This run uses the ASAP7 PDK with modified .lib files. The gates' delay, capacitance and power values were changed, so the results differ from those of the original ASAP7. The other PDK files (.lef, .gds, wire RC) are unchanged.

==> src/rtl/path_sequencer.sv <==
// path_sequencer: issues packed node paths from a writable table.
// Ports: clk, rst, wr_en/wr_idx/wr_path/wr_len, start, fi, new_path -> path_out, path_len, path_idx, flag_out, busy, done. Option: PATH_LOOP_EN.
module path_sequencer #(
  parameter int NODE_W    = 5,
  parameter int MAX_NODES = 14,
  parameter int NUM_PATHS = 4,
  localparam int PATH_W = NODE_W * MAX_NODES,
  localparam int IDX_W  = (NUM_PATHS > 1) ? $clog2(NUM_PATHS) : 1,
  localparam int LEN_W  = $clog2(MAX_NODES + 1)
) (
  input  logic              clk,
  input  logic              rst,
  input  logic              wr_en,
  input  logic [IDX_W-1:0]  wr_idx,
  input  logic [PATH_W-1:0] wr_path,
  input  logic [LEN_W-1:0]  wr_len,
  input  logic              start,
  input  logic              fi,
  input  logic              new_path,
  output logic [PATH_W-1:0] path_out,
  output logic [LEN_W-1:0]  path_len,
  output logic [IDX_W-1:0]  path_idx,
  output logic              flag_out,
  output logic              busy,
  output logic              done
);

  typedef enum logic [1:0] {
    IDLE,
    RUN,
    HOLD,
    DONE
  } state_t;

  localparam logic [IDX_W:0] NP =
    (IDX_W + 1)'(NUM_PATHS);
  localparam logic [LEN_W-1:0] LMAX =
    LEN_W'(MAX_NODES);

  state_t state_q, state_d;

  logic [PATH_W-1:0] path_mem [NUM_PATHS];
  logic [LEN_W-1:0]  len_mem  [NUM_PATHS];

  logic              wr_ok;
  logic [LEN_W-1:0]  wr_len_c;
  logic [IDX_W:0]    nxt;
  logic [IDX_W-1:0]  nxt_idx;
  logic              load;
  logic [IDX_W-1:0]  load_idx;
  logic              flag_d;

  assign wr_ok    = wr_en && ({1'b0, wr_idx} < NP);
  assign wr_len_c = (wr_len > LMAX) ? LMAX : wr_len;
  assign nxt      = {1'b0, path_idx} + (IDX_W + 1)'(1);
  assign nxt_idx  = nxt[IDX_W-1:0];

  assign busy = (state_q == RUN) || (state_q == HOLD);
  assign done = (state_q == DONE);

  // Table: nonblocking writes, so an issue on the
  // same edge as a write sees the old contents.
  always_ff @(posedge clk) begin
    if (rst) begin
      for (int i = 0; i < NUM_PATHS; i++) begin
        path_mem[i] <= '0;
        len_mem[i]  <= '0;
      end
    end else if (wr_ok) begin
      path_mem[wr_idx] <= wr_path;
      len_mem[wr_idx]  <= wr_len_c;
    end
  end

  always_ff @(posedge clk) begin
    if (rst) begin
      state_q  <= IDLE;
      path_out <= '0;
      path_len <= '0;
      path_idx <= '0;
      flag_out <= 1'b0;
    end else begin
      state_q  <= state_d;
      flag_out <= flag_d;
      if (load) begin
        path_out <= path_mem[load_idx];
        path_len <= len_mem[load_idx];
        path_idx <= load_idx;
      end
    end
  end

  always_comb begin
    state_d  = state_q;
    load     = 1'b0;
    load_idx = '0;
    flag_d   = 1'b0;
    unique case (state_q)
      IDLE, DONE: begin
        if (start) begin
          if (len_mem[0] != '0) begin
            load    = 1'b1;
            state_d = RUN;
          end else begin
            state_d = DONE;
          end
        end
      end
      RUN: begin
        // fi wins; a coincident new_path is dropped
        if (fi) begin
          flag_d  = 1'b1;
          state_d = HOLD;
        end
      end
      HOLD: begin
        if (new_path) begin
          if (nxt < NP) begin
            if (len_mem[nxt_idx] != '0) begin
              load     = 1'b1;
              load_idx = nxt_idx;
              state_d  = RUN;
            end else begin
              state_d = DONE;
            end
          end else begin
`ifdef PATH_LOOP_EN
            if (len_mem[0] != '0) begin
              load    = 1'b1;
              state_d = RUN;
            end else begin
              state_d = DONE;
            end
`else
            state_d = DONE;
`endif
          end
        end
      end
      default: state_d = IDLE;
    endcase
  end

endmodule

==> config.mk <==
export PLATFORM = asap7
export DESIGN_NAME = path_sequencer
export DESIGN_NICKNAME = d
export VERILOG_FILES = /design/src/rtl/path_sequencer.sv
export SDC_FILE = /design/constraint.sdc
export NUM_CORES = 1
export LEC_CHECK = 0
export BC_NLDM_LIB_FILES = /design/modified/asap7sc7p5t_AO_RVT_FF_nldm_211120.lib /design/modified/asap7sc7p5t_INVBUF_RVT_FF_nldm_220122.lib /design/modified/asap7sc7p5t_OA_RVT_FF_nldm_211120.lib /design/modified/asap7sc7p5t_SIMPLE_RVT_FF_nldm_211120.lib /design/modified/asap7sc7p5t_SEQ_RVT_FF_nldm_220123.lib
export BUFFER_PORTS_ARGS = -buffer_cell BUFx2_ASAP7_75t_R
export CORE_ASPECT_RATIO = 1.5
export CORE_MARGIN = 2.5
export CORE_UTILIZATION = 46
export CORNER = BC
export DETAILED_ROUTE_END_ITERATION = 10
export PLACE_DENSITY_LB_ADDON = 0.15
export SLEW_MARGIN = 20
export SYNTH_ARGS = -nofsm -noshare
export SYNTH_HDL_FRONTEND = slang
export SYNTH_SLANG_ARGS = --single-unit
==> constraint.sdc <==
# times in ps, capacitances in fF
create_clock -name clk -period 433 [get_ports clk]
set_clock_uncertainty 5 [all_clocks]
set_input_delay 0 -clock clk [delete_from_list [all_inputs] [get_ports clk]]
set_output_delay 0 -clock clk [all_outputs]
set_load 1 [all_outputs]
==> asap7_excerpts/config.mk <==
# Excerpt of asap7/config.mk
# A value set with ?= is a default, which the design's own settings replace.
export DONT_USE_CELLS          = *x1p*_ASAP7* *xp*_ASAP7*
export DONT_USE_CELLS          += SDF* ICG*
export PLACE_DENSITY ?= 0.60
export MIN_ROUTING_LAYER       ?= M2
export MIN_CLK_ROUTING_LAYER   ?= M4
export MAX_ROUTING_LAYER       ?= M7
==> asap7_excerpts/tech.lef <==
# Excerpt of asap7/lef/asap7_tech_1x_201209.lef
LAYER M2
  TYPE ROUTING ;
  DIRECTION HORIZONTAL ;
  WIDTH 0.018 ;
  PITCH 0.045 0.036 ;
END M2
LAYER M3
  TYPE ROUTING ;
  DIRECTION VERTICAL ;
  PITCH 0.036 ;
  WIDTH 0.018 ;
END M3
LAYER M4
  TYPE ROUTING ;
  DIRECTION HORIZONTAL ;
  PITCH 0.048 ;
  WIDTH 0.024 ;
END M4
LAYER M5
  TYPE ROUTING ;
  DIRECTION VERTICAL ;
  PITCH 0.048 ;
  WIDTH 0.024 ;
END M5
LAYER M6
  TYPE ROUTING ;
  DIRECTION HORIZONTAL ;
  PITCH 0.064 ;
  WIDTH 0.032 ;
END M6
LAYER M7
  TYPE ROUTING ;
  DIRECTION VERTICAL ;
  PITCH 0.064 ;
  WIDTH 0.032 ;
  TYPE ROUTING ;
  DIRECTION VERTICAL ;
END M7
# Excerpt of asap7/lef/asap7sc7p5t_28_R_1x_220121a.lef
SITE asap7sc7p5t
  CLASS CORE ;
  SIZE 0.054 BY 0.270 ;
END asap7sc7p5t
==> asap7_excerpts/setRC.tcl <==
# Excerpt of asap7/setRC.tcl
# Resistance in kohm and capacitance in fF, per um of wire. Final timing uses extracted values instead.
set_layer_rc -layer M2 -resistance 4.62311E-02 -capacitance 1.84542E-01
set_layer_rc -layer M3 -resistance 3.63251E-02 -capacitance 1.53955E-01
set_layer_rc -layer M4 -resistance 2.03083E-02 -capacitance 1.89434E-01
set_layer_rc -layer M5 -resistance 1.93005E-02 -capacitance 1.71593E-01
set_layer_rc -layer M6 -resistance 1.18619E-02 -capacitance 1.76146E-01
set_layer_rc -layer M7 -resistance 1.25311E-02 -capacitance 1.47030E-01
set_wire_rc -signal -resistance 3.23151E-02 -capacitance 1.73323E-01
set_wire_rc -clock -resistance 5.13971E-02 -capacitance 1.44549E-01
==> asap7_excerpts/modified/cells.lib <==
/* Modified .lib (not the original ASAP7 values) */
/* Excerpt of the modified library that the flow read. Cells: for some kinds of gate, the type with
   the most instances after synthesis of the first run. Some cells of the worst setup path after
   layout of the first run are included. Some of that path's arcs have their delay table, with only
   the index points near the path's slews and loads. Further tables are examples, with their first
   few index points only. All files have the units and conditions of the first. Everything else is
   left out. */
/* /design/modified/asap7sc7p5t_AO_RVT_FF_nldm_211120.lib (modified) */
library (asap7sc7p5t_AO_RVT_FF_nldm_211120) {
  delay_model : table_lookup;
  capacitive_load_unit (1,ff);
  leakage_power_unit : "1pW";
  time_unit : "1ps";
  voltage_unit : "1V";
  input_threshold_pct_fall : 50;
  input_threshold_pct_rise : 50;
  nom_voltage : 0.77;
  output_threshold_pct_fall : 50;
  output_threshold_pct_rise : 50;
  slew_lower_threshold_pct_fall : 10;
  slew_lower_threshold_pct_rise : 10;
  slew_upper_threshold_pct_fall : 90;
  slew_upper_threshold_pct_rise : 90;
  lu_table_template (delay_template_7x7_x1) {
    variable_1 : input_net_transition;
    variable_2 : total_output_net_capacitance;
  }
  cell (AO22x1_ASAP7_75t_R) {
    area : 0.13122;
    leakage_power () {
      value : 68.2837;
    }
    pin (Y) {
      direction : output;
      function : "(A1 * A2) + (B1 * B2)";
      max_capacitance : 46.08;
      timing () {
        related_pin : "A1";
        timing_sense : positive_unate;
        timing_type : combinational;
        cell_rise (delay_template_7x7_x1) {
          index_1 ("5, 10");
          index_2 ("0.72, 1.44, 2.88");
          values ( \
            "18.4725, 21.4264, 26.5235", \
            "19.6172, 22.5672, 27.6642" \
          );
        }
      }
    }
    pin (A1) {
      direction : input;
      capacitance : 0.352853;
    }
    pin (A2) {
      direction : input;
      capacitance : 0.383429;
    }
    pin (B1) {
      direction : input;
      capacitance : 0.373563;
    }
    pin (B2) {
      direction : input;
      capacitance : 0.39621;
    }
  }
}
/* /design/modified/asap7sc7p5t_INVBUF_RVT_FF_nldm_220122.lib (modified) */
library (asap7sc7p5t_INVBUF_RVT_FF_nldm_211120) {
  lu_table_template (delay_template_7x7_x1) {
    variable_1 : input_net_transition;
    variable_2 : total_output_net_capacitance;
  }
  cell (BUFx2_ASAP7_75t_R) {
    area : 0.0729;
    leakage_power () {
      value : 104.374;
    }
    pin (Y) {
      direction : output;
      function : "A";
      max_capacitance : 92.16;
    }
    pin (A) {
      direction : input;
      capacitance : 0.628976;
    }
  }
  cell (BUFx6f_ASAP7_75t_R) {
    area : 0.1458;
    pin (Y) {
      direction : output;
      function : "A";
      max_capacitance : 184.32;
      timing () {
        related_pin : "A";
        timing_sense : positive_unate;
        timing_type : combinational;
        cell_rise (delay_template_7x7_x1) {
          index_1 ("20, 40, 80, 160");
          index_2 ("46.08, 92.16");
          values ( \
            "47.2518, 74.6402", \
            "52.06, 79.4851", \
            "58.1196, 85.6837", \
            "66.1452, 93.5403" \
          );
        }
      }
    }
    pin (A) {
      direction : input;
      capacitance : 1.45314;
    }
  }
  cell (INVx1_ASAP7_75t_R) {
    area : 0.04374;
    leakage_power () {
      value : 27.0714;
    }
    pin (Y) {
      direction : output;
      function : "!A";
      max_capacitance : 46.08;
      timing () {
        related_pin : "A";
        timing_sense : negative_unate;
        timing_type : combinational;
        cell_fall (delay_template_7x7_x1) {
          index_1 ("40, 80, 160");
          index_2 ("0.72, 1.44, 2.88");
          values ( \
            "14.5876, 20.3061, 29.1631", \
            "18.1055, 25.779, 37.4728", \
            "21.9083, 32.1436, 47.8341" \
          );
        }
      }
    }
    pin (A) {
      direction : input;
      capacitance : 0.492276;
    }
  }
}
/* /design/modified/asap7sc7p5t_OA_RVT_FF_nldm_211120.lib (modified) */
library (asap7sc7p5t_OA_RVT_FF_nldm_211120) {
  lu_table_template (delay_template_7x7_x1) {
    variable_1 : input_net_transition;
    variable_2 : total_output_net_capacitance;
  }
  power_lut_template (power_template_7x7_x1) {
    variable_1 : input_transition_time;
    variable_2 : total_output_net_capacitance;
  }
  cell (OA21x2_ASAP7_75t_R) {
    area : 0.10206;
    leakage_power () {
      value : 201.268;
    }
    pin (Y) {
      direction : output;
      function : "(A1 * B) + (A2 * B)";
      max_capacitance : 92.16;
      internal_power () {
        related_pin : "B";
        when : "(!A1 * A2)";
        rise_power (power_template_7x7_x1) {
          index_1 ("5, 10");
          index_2 ("1.44, 2.88, 5.76");
          values ( \
            "0.150348, 0.157306, 0.165059", \
            "0.146263, 0.152759, 0.160924" \
          );
        }
      }
    }
    pin (A1) {
      direction : input;
      capacitance : 0.562705;
    }
    pin (A2) {
      direction : input;
      capacitance : 0.590126;
    }
    pin (B) {
      direction : input;
      capacitance : 0.579052;
    }
  }
  cell (OA31x2_ASAP7_75t_R) {
    area : 0.2187;
    pin (Y) {
      direction : output;
      function : "(A1 * B1) + (A2 * B1) + (A3 * B1)";
      max_capacitance : 92.16;
      timing () {
        related_pin : "A3";
        timing_sense : positive_unate;
        timing_type : combinational;
        cell_rise (delay_template_7x7_x1) {
          index_1 ("80, 160, 320");
          index_2 ("1.44, 2.88");
          values ( \
            "49.8771, 54.1951", \
            "62.5232, 67.1884", \
            "80.3601, 85.5891" \
          );
        }
      }
    }
    pin (A1) {
      direction : input;
      capacitance : 0.888942;
    }
    pin (A2) {
      direction : input;
      capacitance : 0.892861;
    }
    pin (A3) {
      direction : input;
      capacitance : 1.05441;
    }
    pin (B1) {
      direction : input;
      capacitance : 0.506109;
    }
  }
}
/* /design/modified/asap7sc7p5t_SIMPLE_RVT_FF_nldm_211120.lib (modified) */
library (asap7sc7p5t_SIMPLE_RVT_FF_nldm_250407) {
  lu_table_template (delay_template_7x7) {
    variable_1 : input_net_transition;
    variable_2 : total_output_net_capacitance;
  }
  power_lut_template (power_template_7x7) {
    variable_1 : input_transition_time;
    variable_2 : total_output_net_capacitance;
  }
  cell (AND2x2_ASAP7_75t_R) {
    area : 0.08748;
    cell_leakage_power : 89.5617;
    leakage_power () {
      value : 89.5617;
    }
    pin (Y) {
      direction : output;
      function : "(A * B)";
      max_capacitance : 92.16;
      timing () {
        related_pin : "A";
        timing_sense : positive_unate;
        timing_type : combinational;
        cell_rise (delay_template_7x7) {
          index_1 ("5, 10, 20");
          index_2 ("1.44, 2.88");
          values ( \
            "17.0054, 19.9172", \
            "18.1404, 21.0495", \
            "20.1661, 23.0906" \
          );
        }
      }
    }
    pin (A) {
      direction : input;
      capacitance : 0.469387;
    }
    pin (B) {
      direction : input;
      capacitance : 0.478919;
    }
  }
  cell (NAND2x1_ASAP7_75t_R) {
    area : 0.08748;
    cell_leakage_power : 64.2601;
    leakage_power () {
      value : 64.2601;
    }
    pin (Y) {
      direction : output;
      function : "(!A) + (!B)";
      max_capacitance : 46.08;
      timing () {
        related_pin : "A";
        timing_sense : negative_unate;
        timing_type : combinational;
        cell_rise (delay_template_7x7) {
          index_1 ("5, 10");
          index_2 ("0.72, 1.44, 2.88");
          values ( \
            "9.46103, 11.9038, 16.6521", \
            "11.4607, 13.918, 18.6987" \
          );
        }
      }
    }
    pin (A) {
      direction : input;
      capacitance : 1.04661;
    }
    pin (B) {
      direction : input;
      capacitance : 1.04813;
    }
  }
  cell (NOR2x1_ASAP7_75t_R) {
    area : 0.08748;
    cell_leakage_power : 41.7443;
    leakage_power () {
      value : 41.7443;
    }
    pin (Y) {
      direction : output;
      function : "(!A * !B)";
      max_capacitance : 46.08;
      timing () {
        related_pin : "A";
        timing_sense : negative_unate;
        timing_type : combinational;
        cell_rise (delay_template_7x7) {
          index_1 ("5, 10, 20");
          index_2 ("0.72, 1.44, 2.88");
          values ( \
            "8.85511, 11.3205, 16.1425", \
            "10.4457, 12.9898, 17.8359", \
            "12.4948, 15.5281, 20.913" \
          );
        }
      }
    }
    pin (A) {
      direction : input;
      capacitance : 0.849763;
    }
    pin (B) {
      direction : input;
      capacitance : 0.861268;
    }
  }
  cell (OR3x4_ASAP7_75t_R) {
    area : 0.13122;
    pin (Y) {
      direction : output;
      function : "(A) + (B) + (C)";
      max_capacitance : 184.32;
      timing () {
        related_pin : "A";
        timing_sense : positive_unate;
        timing_type : combinational;
        cell_fall (delay_template_7x7) {
          index_1 ("20, 40");
          index_2 ("5.76, 11.52, 23.04");
          values ( \
            "55.1442, 62.6633, 74.8865", \
            "63.4091, 70.907, 83.1164" \
          );
        }
      }
    }
    pin (A) {
      direction : input;
      capacitance : 0.713347;
    }
    pin (B) {
      direction : input;
      capacitance : 0.668508;
    }
    pin (C) {
      direction : input;
      capacitance : 0.700079;
    }
  }
  cell (OR4x1_ASAP7_75t_R) {
    area : 0.10206;
    cell_leakage_power : 81.9481;
    leakage_power () {
      value : 81.9481;
    }
    pin (Y) {
      direction : output;
      function : "(A) + (B) + (C) + (D)";
      max_capacitance : 46.08;
      internal_power () {
        related_pin : "D";
        rise_power (power_template_7x7) {
          index_1 ("5, 10");
          index_2 ("0.72, 1.44, 2.88");
          values ( \
            "0.187373, 0.193474, 0.199044", \
            "0.18575, 0.191951, 0.197079" \
          );
        }
      }
    }
    pin (A) {
      direction : input;
      capacitance : 0.716054;
    }
    pin (B) {
      direction : input;
      capacitance : 0.668873;
    }
    pin (C) {
      direction : input;
      capacitance : 0.667444;
    }
    pin (D) {
      direction : input;
      capacitance : 0.687183;
    }
  }
  cell (XOR2x2_ASAP7_75t_R) {
    area : 0.16038;
    cell_leakage_power : 165.606;
    leakage_power () {
      value : 165.606;
    }
    pin (Y) {
      direction : output;
      function : "(A * !B) + (!A * B)";
      max_capacitance : 92.16;
      timing () {
        related_pin : "A";
        timing_sense : non_unate;
        timing_type : combinational;
        cell_rise (delay_template_7x7) {
          index_1 ("5, 10, 20");
          index_2 ("1.44, 2.88, 5.76");
          values ( \
            "30.5122, 33.927, 39.7401", \
            "32.4503, 35.8706, 41.6825", \
            "35.8211, 39.2443, 45.0598" \
          );
        }
      }
    }
    pin (A) {
      direction : input;
      capacitance : 0.707036;
    }
    pin (B) {
      direction : input;
      capacitance : 0.768035;
    }
  }
}
/* /design/modified/asap7sc7p5t_SEQ_RVT_FF_nldm_220123.lib (modified) */
library (asap7sc7p5t_SEQ_RVT_FF_nldm_220123) {
  lu_table_template (delay_template_7x7) {
    variable_1 : input_net_transition;
    variable_2 : total_output_net_capacitance;
  }
  power_lut_template (passive_power_template_7x1) {
    variable_1 : input_transition_time;
  }
  cell (DFFHQNx1_ASAP7_75t_R) {
    area : 0.2916;
    leakage_power () {
      value : 179.331;
    }
    pin (QN) {
      direction : output;
      function : "IQN";
      max_capacitance : 46.08;
      timing () {
        related_pin : "CLK";
        timing_sense : non_unate;
        timing_type : rising_edge;
        cell_rise (delay_template_7x7) {
          index_1 ("20, 40");
          index_2 ("2.88, 5.76");
          values ( \
            "54.138, 64.715", \
            "58.4416, 69.0173" \
          );
        }
      }
    }
    pin (CLK) {
      direction : input;
      capacitance : 0.51679;
      internal_power () {
        when : "(!D * !QN)";
        fall_power (passive_power_template_7x1) {
          index_1 ("5, 10");
          values ( \
            "0.598549, 0.593718" \
          );
        }
      }
    }
    pin (D) {
      direction : input;
      capacitance : 0.615136;
    }
    ff (IQN,IQNN) {
      clocked_on : "CLK";
      next_state : "!D";
    }
  }
}
# results with the modified .lib
## Cells and area after synthesis of the first run, for the excerpt's cell types

Instances and area:

| cell type | count | area of all instances (um2) |
|---|---|---|
| DFFHQNx1 | 375 | 109.350 |
| OA21x2 | 225 | 22.964 |
| BUFx2 | 193 | 14.070 |
| INVx1 | 159 | 6.955 |
| OR4x1 | 148 | 15.105 |
| OA31x2 | 140 | 30.618 |
| NAND2x1 | 75 | 6.561 |
| AO22x1 | 73 | 9.579 |
| AND2x2 | 7 | 0.612 |
| NOR2x1 | 4 | 0.350 |
| BUFx6f | 2 | 0.292 |
| XOR2x2 | 1 | 0.160 |
| types not in the excerpt (17) | 418 | 52.590 |
| total | 1820 | 269.205 |

## Cell delays on the worst setup path of the routed design of the first run

Loads are pin plus wire capacitance. Wire resistance can move a delay away from a plain table lookup.

| launch | value |
|---|---|
| path kind | flip-flop to flip-flop |
| clock arrival at the launching flip-flop | 93.1 ps |

Arcs:

| cell type | arc | edges | input wire delay (ps) | slew at the input (ps) | fanout | output load (fF) | cell delay (ps) | output arrival (ps) |
|---|---|---|---|---|---|---|---|---|
| DFFHQNx1 | CLK -> QN | rise -> rise | 0.0 | 21.7 | 8 | 5.34 | 63.4 | 156.5 |
| INVx1 | A -> Y | rise -> fall | 0.2 | 47.2 | 2 | 1.42 | 21.1 | 177.8 |
| OR3x4 | A -> Y | fall -> fall | 0.1 | 26.7 | 23 | 21.75 | 72.2 | 250.0 |
| OAI21x1 | A1 -> Y | fall -> rise | 2.9 | 62.0 | 4 | 5.07 | 52.8 | 305.6 |
| BUFx6f | A -> Y | rise -> rise | 0.3 | 70.0 | 37 | 50.33 | 40.4 | 346.4 |
| OA31x2 | A3 -> Y | rise -> rise | 43.6 | 150.0 | 1 | 0.71 | 58.6 | 448.6 |
| OA31x2 | B1 -> Y | rise -> rise | 0.1 | 15.8 | 1 | 0.71 | 33.3 | 481.9 |

| end of the path | value |
|---|---|
| data arrival time | 482.0 ps |
| data required time | 505.3 ps |
| setup slack | 23.3 ps |

# results with the modified .lib
==> results of run 1 <==
[cell type report]
| type | count | area [sq um] |
|---|---|---|
| multi-input combinational | 1076 | 138 |
| inverter | 161 | 7.13 |
| tap | 216 | 6.30 |
| fill | 2800 | 255 |
| timing repair buffer | 676 | 52.0 |
| sequential | 375 | 109 |
| clock buffer | 21 | 6.07 |
| clock inverter | 11 | 1.31 |
[power groups by stage]
stage | combinational, mW | sequential, mW | clock, mW
floorplan | 0.364 | 1.27 | 0
global placement | 0.478 | 1.27 | 0
detailed placement | 0.482 | 1.27 | 0
CTS | 0.554 | 1.23 | 0.840
global route | 0.593 | 1.23 | 0.872
finish | 0.565 | 1.23 | 0.834
[how the worst max path moves through the flow]
stage                   end  slack [ps]  depth (start not counted)       start
3_5_place_dp   path_out[29]          55                          6  state_q[0]
4_1_cts        path_out[32]          53                          6  state_q[0]
6_report       path_out[24]          23                          6  state_q[0]
5_1_grt        path_out[21]          30                          6  state_q[0]
2_1_floorplan  path_out[43]         121                          7  state_q[0]
3_3_place_gp   path_out[27]          58                          6  state_q[0]
[Yosys cell counts]
cell type    n
AND4x1       5
OA31x2     140
OR2x2        1
NAND2x1     75
AO21x1       3
OR4x1      148
NOR2x1       4
INVx1      159
AOI221x1     4
AOI21x1      1
INVx4        1
AO221x1      4
BUFx4f       4
BUFx3        9
AOI211x1    71
AND3x1       3
AND2x2       7
OAI21x1    223
AND5x1       1
OA21x2     225
NOR3x1       2
INVx2        1
DFFHQNx1   375
XOR2x2       1
OA211x2     77
OR3x1        8
BUFx2      193
AO22x1      73
BUFx6f       2
[registers in the layout (all words and copies together) (netlist names)]
register,count
path_mem,280
len_mem,16
flag_out,1
state_q,2
path_out,70
path_len,4
path_idx,2
[critical path, stage by stage, from the launching register on]
cell and delay (ps):
DFFHQNx1 63, INVx1 21, OR3x4 72, OAI21x1 53, BUFx6f 40, OA31x2 59
OA31x2 33
[layer usage]
layer | share of wire | wire length [um] | up-vias
M5 | 0.022 | 153 | 0
M1 | - | - | 7596
M6 | 0 | 0 | 0
M2 | 0.37 | 2580 | 11195
M3 | 0.52 | 3640 | 1039
M7 | 0 | 0 | -
M4 | 0.087 | 610 | 126
[kinds of logic (layout without fill, tap and decap cells)]
family,after synthesis,in the layout
buffers and inverters,369,869
DFF,375,375
AOI/OAI and AO/OA,821,821
xor gates and xnor gates,1,1
and+or+nand+nor,254,254
[timing repair]
| action | CTS | global route |
|---|---|---|
| hold buffers | 415 | 54 |
| hold endpoints to repair | 299 | 61 |
| setup endpoints to repair | 0 | 0 |
==> impl_metrics.py, run 1 <==
metrics = {
    "placement": {
        "dpl_cell_area_sq_um": 278,
        "placedCellCount": 2034,
        "gp_congestion": 0.552,
        "post-place-ws_ps": 54.7,
        "hpwl_mm": 4.01,
        "port_buffers": 160,
    },
    "critical_path": {
        "endpoint_kind": "register",
        "critPathRequiredTime_ps": 505,
        "crit_type": "reg -> reg",
        "reg2regPathDepth": 6,
        "r2r-start": "state_q[0]",
        "rrSetupSlack_ps": 23,
        "cp.arrival_ps": 482,
        "cp-start-kind": "register",
        "reg2reg_to": "path_out[24]",
        "cp_max_fo": 37,
    },
    "detailed_routing": {
        "wl_per_cell_um": 2.75,
        "drt_iter0_drc": 303,
        "via_per_inst": 7.87,
        "wl_mm": 6.98,
        "drc": 0,
        "via_count": 19956,
        "dr.pass1.iters": 4,
        "antenna_left": 0,
    },
    "timing": {
        "rsz0062_at_grt": "false",
        "finalCriticalPeriod_ps": 410,
        "slew_violations": 0,
        "fmax_mhz": 2440,
        "worst_slew_pin_slew_ps": 254,
        "slew_headroom": 0.205,
        "post-route-period-util": 0.946,
        "setup_tns_ps": 0,
        "setup_viol": 0,
        "worst_slack_ps": 23.3,
        "hold_viol_final": 0,
        "timing.hold.ws_ps": 1.05,
    },
    "finish": {
        "drive_above_1_share": 0.503,
        "final_cell_mix": "628 x BUFx2, 375 x DFFHQNx1, 225 x OA21x2",
        "syn2layout_area_growth_pct": 18.8,
        "layout_commonest_cell": "BUFx2",
        "final_cells": 2536,
        "final_cell_area_sq_um": 320,
        "utilization": 0.556,
        "finalNetCount": 2390,
        "diodes": 0,
    },
    "pwr": {
        "combPwrFrac": 0.215,
        "p_leak_nw": 252,
        "p_seq_frac": 0.468,
        "swShare": 0.312,
        "intPower_mw": 1.81,
        "power_density_nw_per_um2": 8220,
        "p_total_mw": 2.63,
        "ir_drop_uv": 3420,
        "pwr-share-clk": 0.317,
        "power.switching_uw": 820,
    },
    "clocking": {
        "clock_sinks": 375,
        "htreeDepth": 1,
        "clockBufferDepth": 3,
        "cts_tree": "done",
        "cts-root-buf": "BUFx8",
        "clk_pin_slew_worst_paths_ps": 22,
        "clk_latency_ps": 96,
        "cts_made_buffers": 18,
        "cts_setup_buffers": 0,
        "post_cts_resized": 0,
    },
    "synthesis": {
        "yosysSeqAreaShare": 0.406,
        "yosys.area_share.adder": 0,
        "postSynthCellCount": 1820,
        "syn_area_per_cell_sq_um": 0.148,
        "syn_nets": 1902,
        "synth_comb_area_leader": "compound AO/OA/AOI/OAI gates",
        "ys_ff_latch": 375,
        "yosys.cell_types.count": 29,
        "yosys-top-cells-area": "DFFHQNx1 41%, OA31x2 11%, OAI21x1 9.7%, OA21x2 8.5%, OR4x1 5.6%",
        "ys_warn_count": 1,
        "yosys.area_share.simple": 0.0915,
        "synth_xor_area_frac": 0.000596,
        "syn_area_sq_um": 269,
        "synth_compound_area_frac": 0.417,
        "synth_top_area_frac": 0.406,
        "yosys.area.top_type": "DFFHQNx1",
    },
    "grt": {
        "gr-usage-m2": 0.204,
        "m4_usage": 0.0217,
        "grt_max_degree": 89,
        "m3_usage": 0.211,
        "grt_pass1_vias": 18482,
        "grt.busiest_layer": "M3",
        "grt_overflow": 0,
        "grt_usage": 0.0940,
        "grt_pass1_wl_mm": 10.4,
    },
    "die": {
        "die_h_um": 34.6,
        "initial_core_util": 0.468,
        "row_count": 108,
        "io_pins": 161,
        "die_area_sq_um": 857,
        "dieWidth_um": 24.8,
        "fp.coreArea_sq_um": 575,
    },
    "worst_hold_path": {
        "min_path_type": "in -> reg",
        "hold_end": "state_q[1]",
        "holdPathStages": 6,
        "hp-start": "fi",
    },
    "run_status": {
        "outcome": "complete, no violations",
    },
    "run": {
        "maxCapViolations": 0,
    },
}
No activity file was read; power rests on OpenSTA's default activity.
==> run 2: changes to the inputs <==
--- a/config.mk
+++ b/config.mk
@@ -14,4 +14,5 @@
 export DETAILED_ROUTE_END_ITERATION = 10
 export PLACE_DENSITY_LB_ADDON = 0.15
+export SKIP_CTS_REPAIR_TIMING = 1
 export SLEW_MARGIN = 20
 export SYNTH_ARGS = -nofsm -noshare
==> constraint.sdc (replaced) <==
# times in ps, capacitances in fF
create_clock -name clk -period 433 [get_ports clk]
set_clock_uncertainty 5 [all_clocks]
set_input_delay 86.6 -clock clk [delete_from_list [all_inputs] [get_ports clk]]
set_output_delay 86.6 -clock clk [all_outputs]
set_load 1 [all_outputs]
# results with the modified .lib
==> run 2 against run 1 <==
Via count down 10%. Sequential share of layout area is 3.9 points higher. Combinational power is 14% lower. Global-route usage is 0.34 points lower. Clock power up 3.0%. Power down 2.0%. Non-clock buffer count is 461 lower. Flip-flop and latch count unchanged. Sequential power barely moved. Worst hold slack better by 4.6 ps. Clock-buffer cell count is 3 higher. Register-to-register slack worse by 8 ps.
==> impl_metrics.py, run 2 (synthesis results as in run 1) <==
metrics = {
    "timing": {
        "setup_viol": 0,
        "worst_slew_pin_slew_ps": 293,
        "hold_viol_final": 0,
        "slew_violations": 0,
        "setup_tns_ps": 0,
        "post-route-period-util": 0.965,
        "worst_slack_ps": 15.1,
        "finalCriticalPeriod_ps": 418,
        "fmax_mhz": 2390,
        "slew_headroom": 0.0853,
        "rsz0062_at_grt": "false",
    },
    "detailed_routing": {
        "antenna_left": 0,
        "dr.pass1.iters": 4,
        "drc": 0,
        "via_per_inst": 8.62,
        "wl_mm": 6.66,
        "via_count": 17870,
        "wl_per_cell_um": 3.21,
        "drt_iter0_drc": 386,
    },
    "placement": {
        "gp_congestion": 0.545,
        "dpl_cell_area_sq_um": 280,
        "post-place-ws_ps": 55.8,
        "placedCellCount": 2043,
        "hpwl_mm": 4.05,
        "port_buffers": 160,
    },
    "clocking": {
        "clock_sinks": 375,
        "clk_latency_ps": 95,
        "htreeDepth": 1,
        "cts-root-buf": "BUFx8",
        "cts_made_buffers": 18,
        "clk_pin_slew_worst_paths_ps": 22,
        "clockBufferDepth": 3,
        "cts_tree": "done",
    },
    "critical_path": {
        "crit_buf_inv": 2,
        "crit_type": "reg -> reg",
        "rrSetupSlack_ps": 15,
        "cp_max_fo": 96,
        "cp-start-kind": "register",
        "r2r-start": "state_q[0]",
        "worst-path-stages": 6,
        "critPathMaxStageDelay_ps": 83,
        "crit_family": "simple AND/OR/NAND/NOR gates",
        "endpoint_kind": "register",
        "cp-endpoint": "path_out[16]",
        "crit_chain": "INVx1 -> OR3x4 -> BUFx6f -> OR4x1 -> NAND2x1 -> OA31x2",
        "startpoint": "state_q[0]",
        "critPathRequiredTime_ps": 506,
        "cpMaxStageDelayCell": "OR4x1",
        "cp.arrival_ps": 491,
        "reg2regPathDepth": 6,
        "reg2reg_to": "path_out[16]",
    },
    "finish": {
        "syn2layout_area_growth_pct": 6.57,
        "largest_register_ffs": 280,
        "diodes": 0,
        "finalNetCount": 1929,
        "reg_top3": "path_mem x280, path_out x70, len_mem x16",
        "final_cell_mix": "375 x DFFHQNx1, 225 x OA21x2, 223 x OAI21x1",
        "final_cell_area_sq_um": 287,
        "regMostFlops": "path_mem",
        "final_cells": 2074,
        "drive_above_1_share": 0.381,
        "layout_commonest_cell": "DFFHQNx1",
    },
    "grt": {
        "grt_overflow": 0,
        "grt_max_degree": 111,
        "grt_pass1_wl_mm": 9.88,
        "grt_usage": 0.0906,
        "grt_pass1_vias": 16509,
    },
    "pwr": {
        "power_density_nw_per_um2": 8980,
        "p_total_mw": 2.58,
        "p_leak_nw": 229,
        "ir_drop_uv": 4020,
    },
    "worst_hold_path": {
        "min_path_type": "in -> reg",
    },
    "die": {
        "io_pins": 161,
        "row_count": 108,
        "die_area_sq_um": 857,
        "dieWidth_um": 24.8,
        "fp.coreArea_sq_um": 575,
        "initial_core_util": 0.468,
        "die_h_um": 34.6,
    },
    "run_status": {
        "outcome": "complete, no violations",
    },
    "run": {
        "maxCapViolations": 0,
    },
}
-- run 2: changes by cell type in the layout (fill, tap and decap cells not counted), sizes merged --
cell,change
CKINVDC,-2
INV,-2
BUF,-458
-- run 2: how the worst min path moves through the flow --
| stage | startpoint | end | cells after the start |
|---|---|---|---|
| final | wr_path[46] | path_mem[3][46] | 2 |
| after floorplan | path_len[0] | path_len[0] | 1 |
| after global routing | wr_path[49] | path_mem[3][49] | 2 |
| after global placement | path_len[0] | path_len[0] | 1 |
| after detailed placement | path_len[2] | path_len[2] | 1 |
| after CTS | wr_path[22] | path_mem[3][22] | 2 |
-- run 2: metrics by stage --
step | hold slack [ps] | utilization
after detailed placement | 43.4 | 0.486
final | 5.69 | 0.499
after global routing | 1.13 | 0.499
after CTS | -0.245 | 0.499
after floorplan | 41.5 | -
after global placement | 43.8 | 0.486
-- run 2: power by group --
part           switching [mW]  internal (mW)
Combinational           0.278          0.209
Sequential             0.0503           1.18
Clock                   0.463          0.396
-- run 2: area by class of cell --
class,instances,area (sq um)
clock buffers,24,6.71
repair buffers,215,19.1
well taps,216,6.30
multi-input cells,1076,138
inverters,161,7.13
clock inverters,7,0.612
fillers,2736,288
flip-flops and latches,375,109
-- run 2: per-layer routing --
layer	part of all wire	up-vias	wire length [um]	global-route usage
M7	0	-	0	0
M6	0	0	0	0
M5	0.025	0	166	0.0157
M4	0.089	125	595	0.0272
M3	0.53	856	3500	0.203
M2	0.36	10216	2390	0.189
M1	-	6673	-	-
==> run 3: changes to the inputs <==
clock period = 340 ps   (was 433 ps; I/O delays follow)
# results with the modified .lib
==> run 3 against run 2 <==
Final area is 3.1% higher. Fmax is 25% higher. Via count up 2.2%. Worst hold slack worse by 3.5 ps. Flip-flop and latch count unchanged. Setup slack got worse by 9.4 ps. Sequential power grew 28%. Sequential share of layout area shrank 1.1 points.
==> impl_metrics.py, run 3 (synthesis results as in run 1) <==
metrics = {
    "grt": {
        "grt_pass1_wl_mm": 9.88,
        "grt_max_degree": 77,
        "grt_usage": 0.0904,
        "grt_overflow": 0,
        "grt_pass1_vias": 16389,
    },
    "timing": {
        "fmax_mhz": 2990,
        "post-route-period-util": 0.983,
        "hold_viol_final": 0,
        "finalCriticalPeriod_ps": 334,
        "rsz0062_at_grt": "false",
        "setup_tns_ps": 0,
        "worst_slew_pin_slew_ps": 165,
        "slew_violations": 0,
        "setup_viol": 0,
        "slew_headroom": 0.483,
    },
    "clocking": {
        "clk_latency_ps": 96,
        "clockBufferDepth": 3,
        "clk_pin_slew_worst_paths_ps": 31,
        "cts_made_buffers": 18,
        "cts-root-buf": "BUFx8",
        "htreeDepth": 1,
        "clock_sinks": 375,
        "cts_tree": "done",
    },
    "critical_path": {
        "cp-start-kind": "register",
        "cpMaxStageDelayCell": "DFFHQNx2",
        "cp-endpoint": "path_out[7]",
        "reg2regPathDepth": 7,
        "startpoint": "state_q[0]",
        "r2r-start": "state_q[0]",
        "crit_type": "reg -> reg",
        "critPathRequiredTime_ps": 414,
        "reg2reg_to": "path_out[7]",
        "crit_chain": "INVx1 -> OR3x4 -> BUFx6f -> BUFx6f -> OR4x1 -> NAND2x1 -> OA31x2",
        "endpoint_kind": "register",
        "cp.arrival_ps": 408,
        "critPathMaxStageDelay_ps": 61,
        "rrSetupSlack_ps": 6,
        "crit_top_cell": "BUFx6f",
        "cp_max_fo": 38,
    },
    "detailed_routing": {
        "wl_m2_mm": 2.52,
        "drt_iter0_drc": 283,
        "wl_m4_um": 539,
        "wl_per_cell_um": 3.08,
        "wl_m3_mm": 3.50,
        "wl_mm": 6.72,
        "dr.pass1.iters": 3,
        "via_count": 18271,
        "via_per_inst": 8.39,
        "drc": 0,
        "antenna_left": 0,
    },
    "finish": {
        "final_cell_mix": "374 x DFFHQNx1, 233 x BUFx2, 225 x OA21x2",
        "syn2layout_area_growth_pct": 9.88,
        "diodes": 0,
        "final_cells": 2179,
        "reg_top3": "path_mem x280, path_out x70, len_mem x16",
        "finalNetCount": 2033,
        "largest_register_ffs": 280,
        "seq_area_sq_um": 109,
        "drive_above_1_share": 0.415,
        "regMostFlops": "path_mem",
        "fillers": 2752,
        "multi_input_area_sq_um": 138,
        "layout_commonest_cell": "DFFHQNx1",
    },
    "placement": {
        "placedCellCount": 2073,
        "gp_congestion": 0.552,
        "port_buffers": 160,
        "hpwl_mm": 4.29,
    },
    "die": {
        "row_count": 108,
        "die_area_sq_um": 857,
        "io_pins": 161,
        "dieWidth_um": 24.8,
        "initial_core_util": 0.468,
        "fp.coreArea_sq_um": 575,
        "die_h_um": 34.6,
    },
    "pwr": {
        "p_leak_nw": 238,
        "power_density_nw_per_um2": 11300,
        "ir_drop_uv": 5310,
    },
    "worst_hold_path": {
        "min_path_type": "in -> reg",
        "holdPathStages": 3,
    },
    "run": {
        "maxCapViolations": 0,
    },
    "run_status": {
        "outcome": "complete, no violations",
    },
}
## run 3: cell types whose count changed in the layout (fill, tap and decap cells not counted), sizes merged
cell / before / now
BUF: 239 / 344
## run 3: final cells by class
class	count	area share
Timing Repair Buffer	319	0.0938
Multi-Input combinational cell	1076	0.465
Clock buffer	25	0.0235
Clock inverter	7	0.00222
Tap cell	216	0.0213
Inverter	161	0.0241
Sequential cell	375	0.370
## run 3: routing by layer
metal | vias up | GRT usage | part of all wire
M1 | 6882 | - | -
M2 | 10474 | 0.195 | 0.37
M3 | 808 | 0.199 | 0.52
M4 | 107 | 0.0229 | 0.080
M5 | 0 | 0.0171 | 0.024
M6 | 0 | 0 | 0
M7 | - | 0 | 0
## run 3: worst min path at each step
stage	startpoint	endpoint	slack, ps
after floorplan	path_len[0]	path_len[0]	41
after global placement	path_len[2]	path_len[2]	44
after detailed placement	path_len[1]	path_len[1]	43
after CTS	wr_path[65]	path_mem[3][65]	-19
after global routing	wr_path[62]	path_mem[3][62]	0.8
final	wr_path[44]	path_mem[3][44]	2
## run 3: power breakdown
part           internal (mW)  total, mW  switching (mW)
registers               1.50       1.57          0.0629
logic                  0.285      0.651           0.365
clock network          0.523       1.11           0.592
total                   2.31       3.33            1.02
## run 3: metrics by stage
| step | utilization | total power, mW | instance area, sq um | worst slack [ps] | hold WS [ps] |
|---|---|---|---|---|---|
| after detailed placement | 0.492 | 2.26 | 283 | 2.92 | 43.0 |
| after global placement | 0.492 | 2.25 | 283 | 5.62 | 44.0 |
| after CTS | 0.505 | 3.33 | 290 | 12.3 | -18.5 |
| after floorplan | - | 2.08 | 269 | 27.8 | 41.5 |
| final | 0.515 | 3.33 | 296 | 5.74 | 2.23 |
| after global routing | 0.515 | 3.42 | 296 | 3.13 | 0.832 |
## run 3: critical path: cells and delay by family, from the launching register on
family | cells | cell delay, ps
AND/OR/NAND/NOR | 3 | 123
AO/OA/AOI/OAI | 1 | 31
buffers and inverters | 3 | 72
flip-flops | 1 | 61
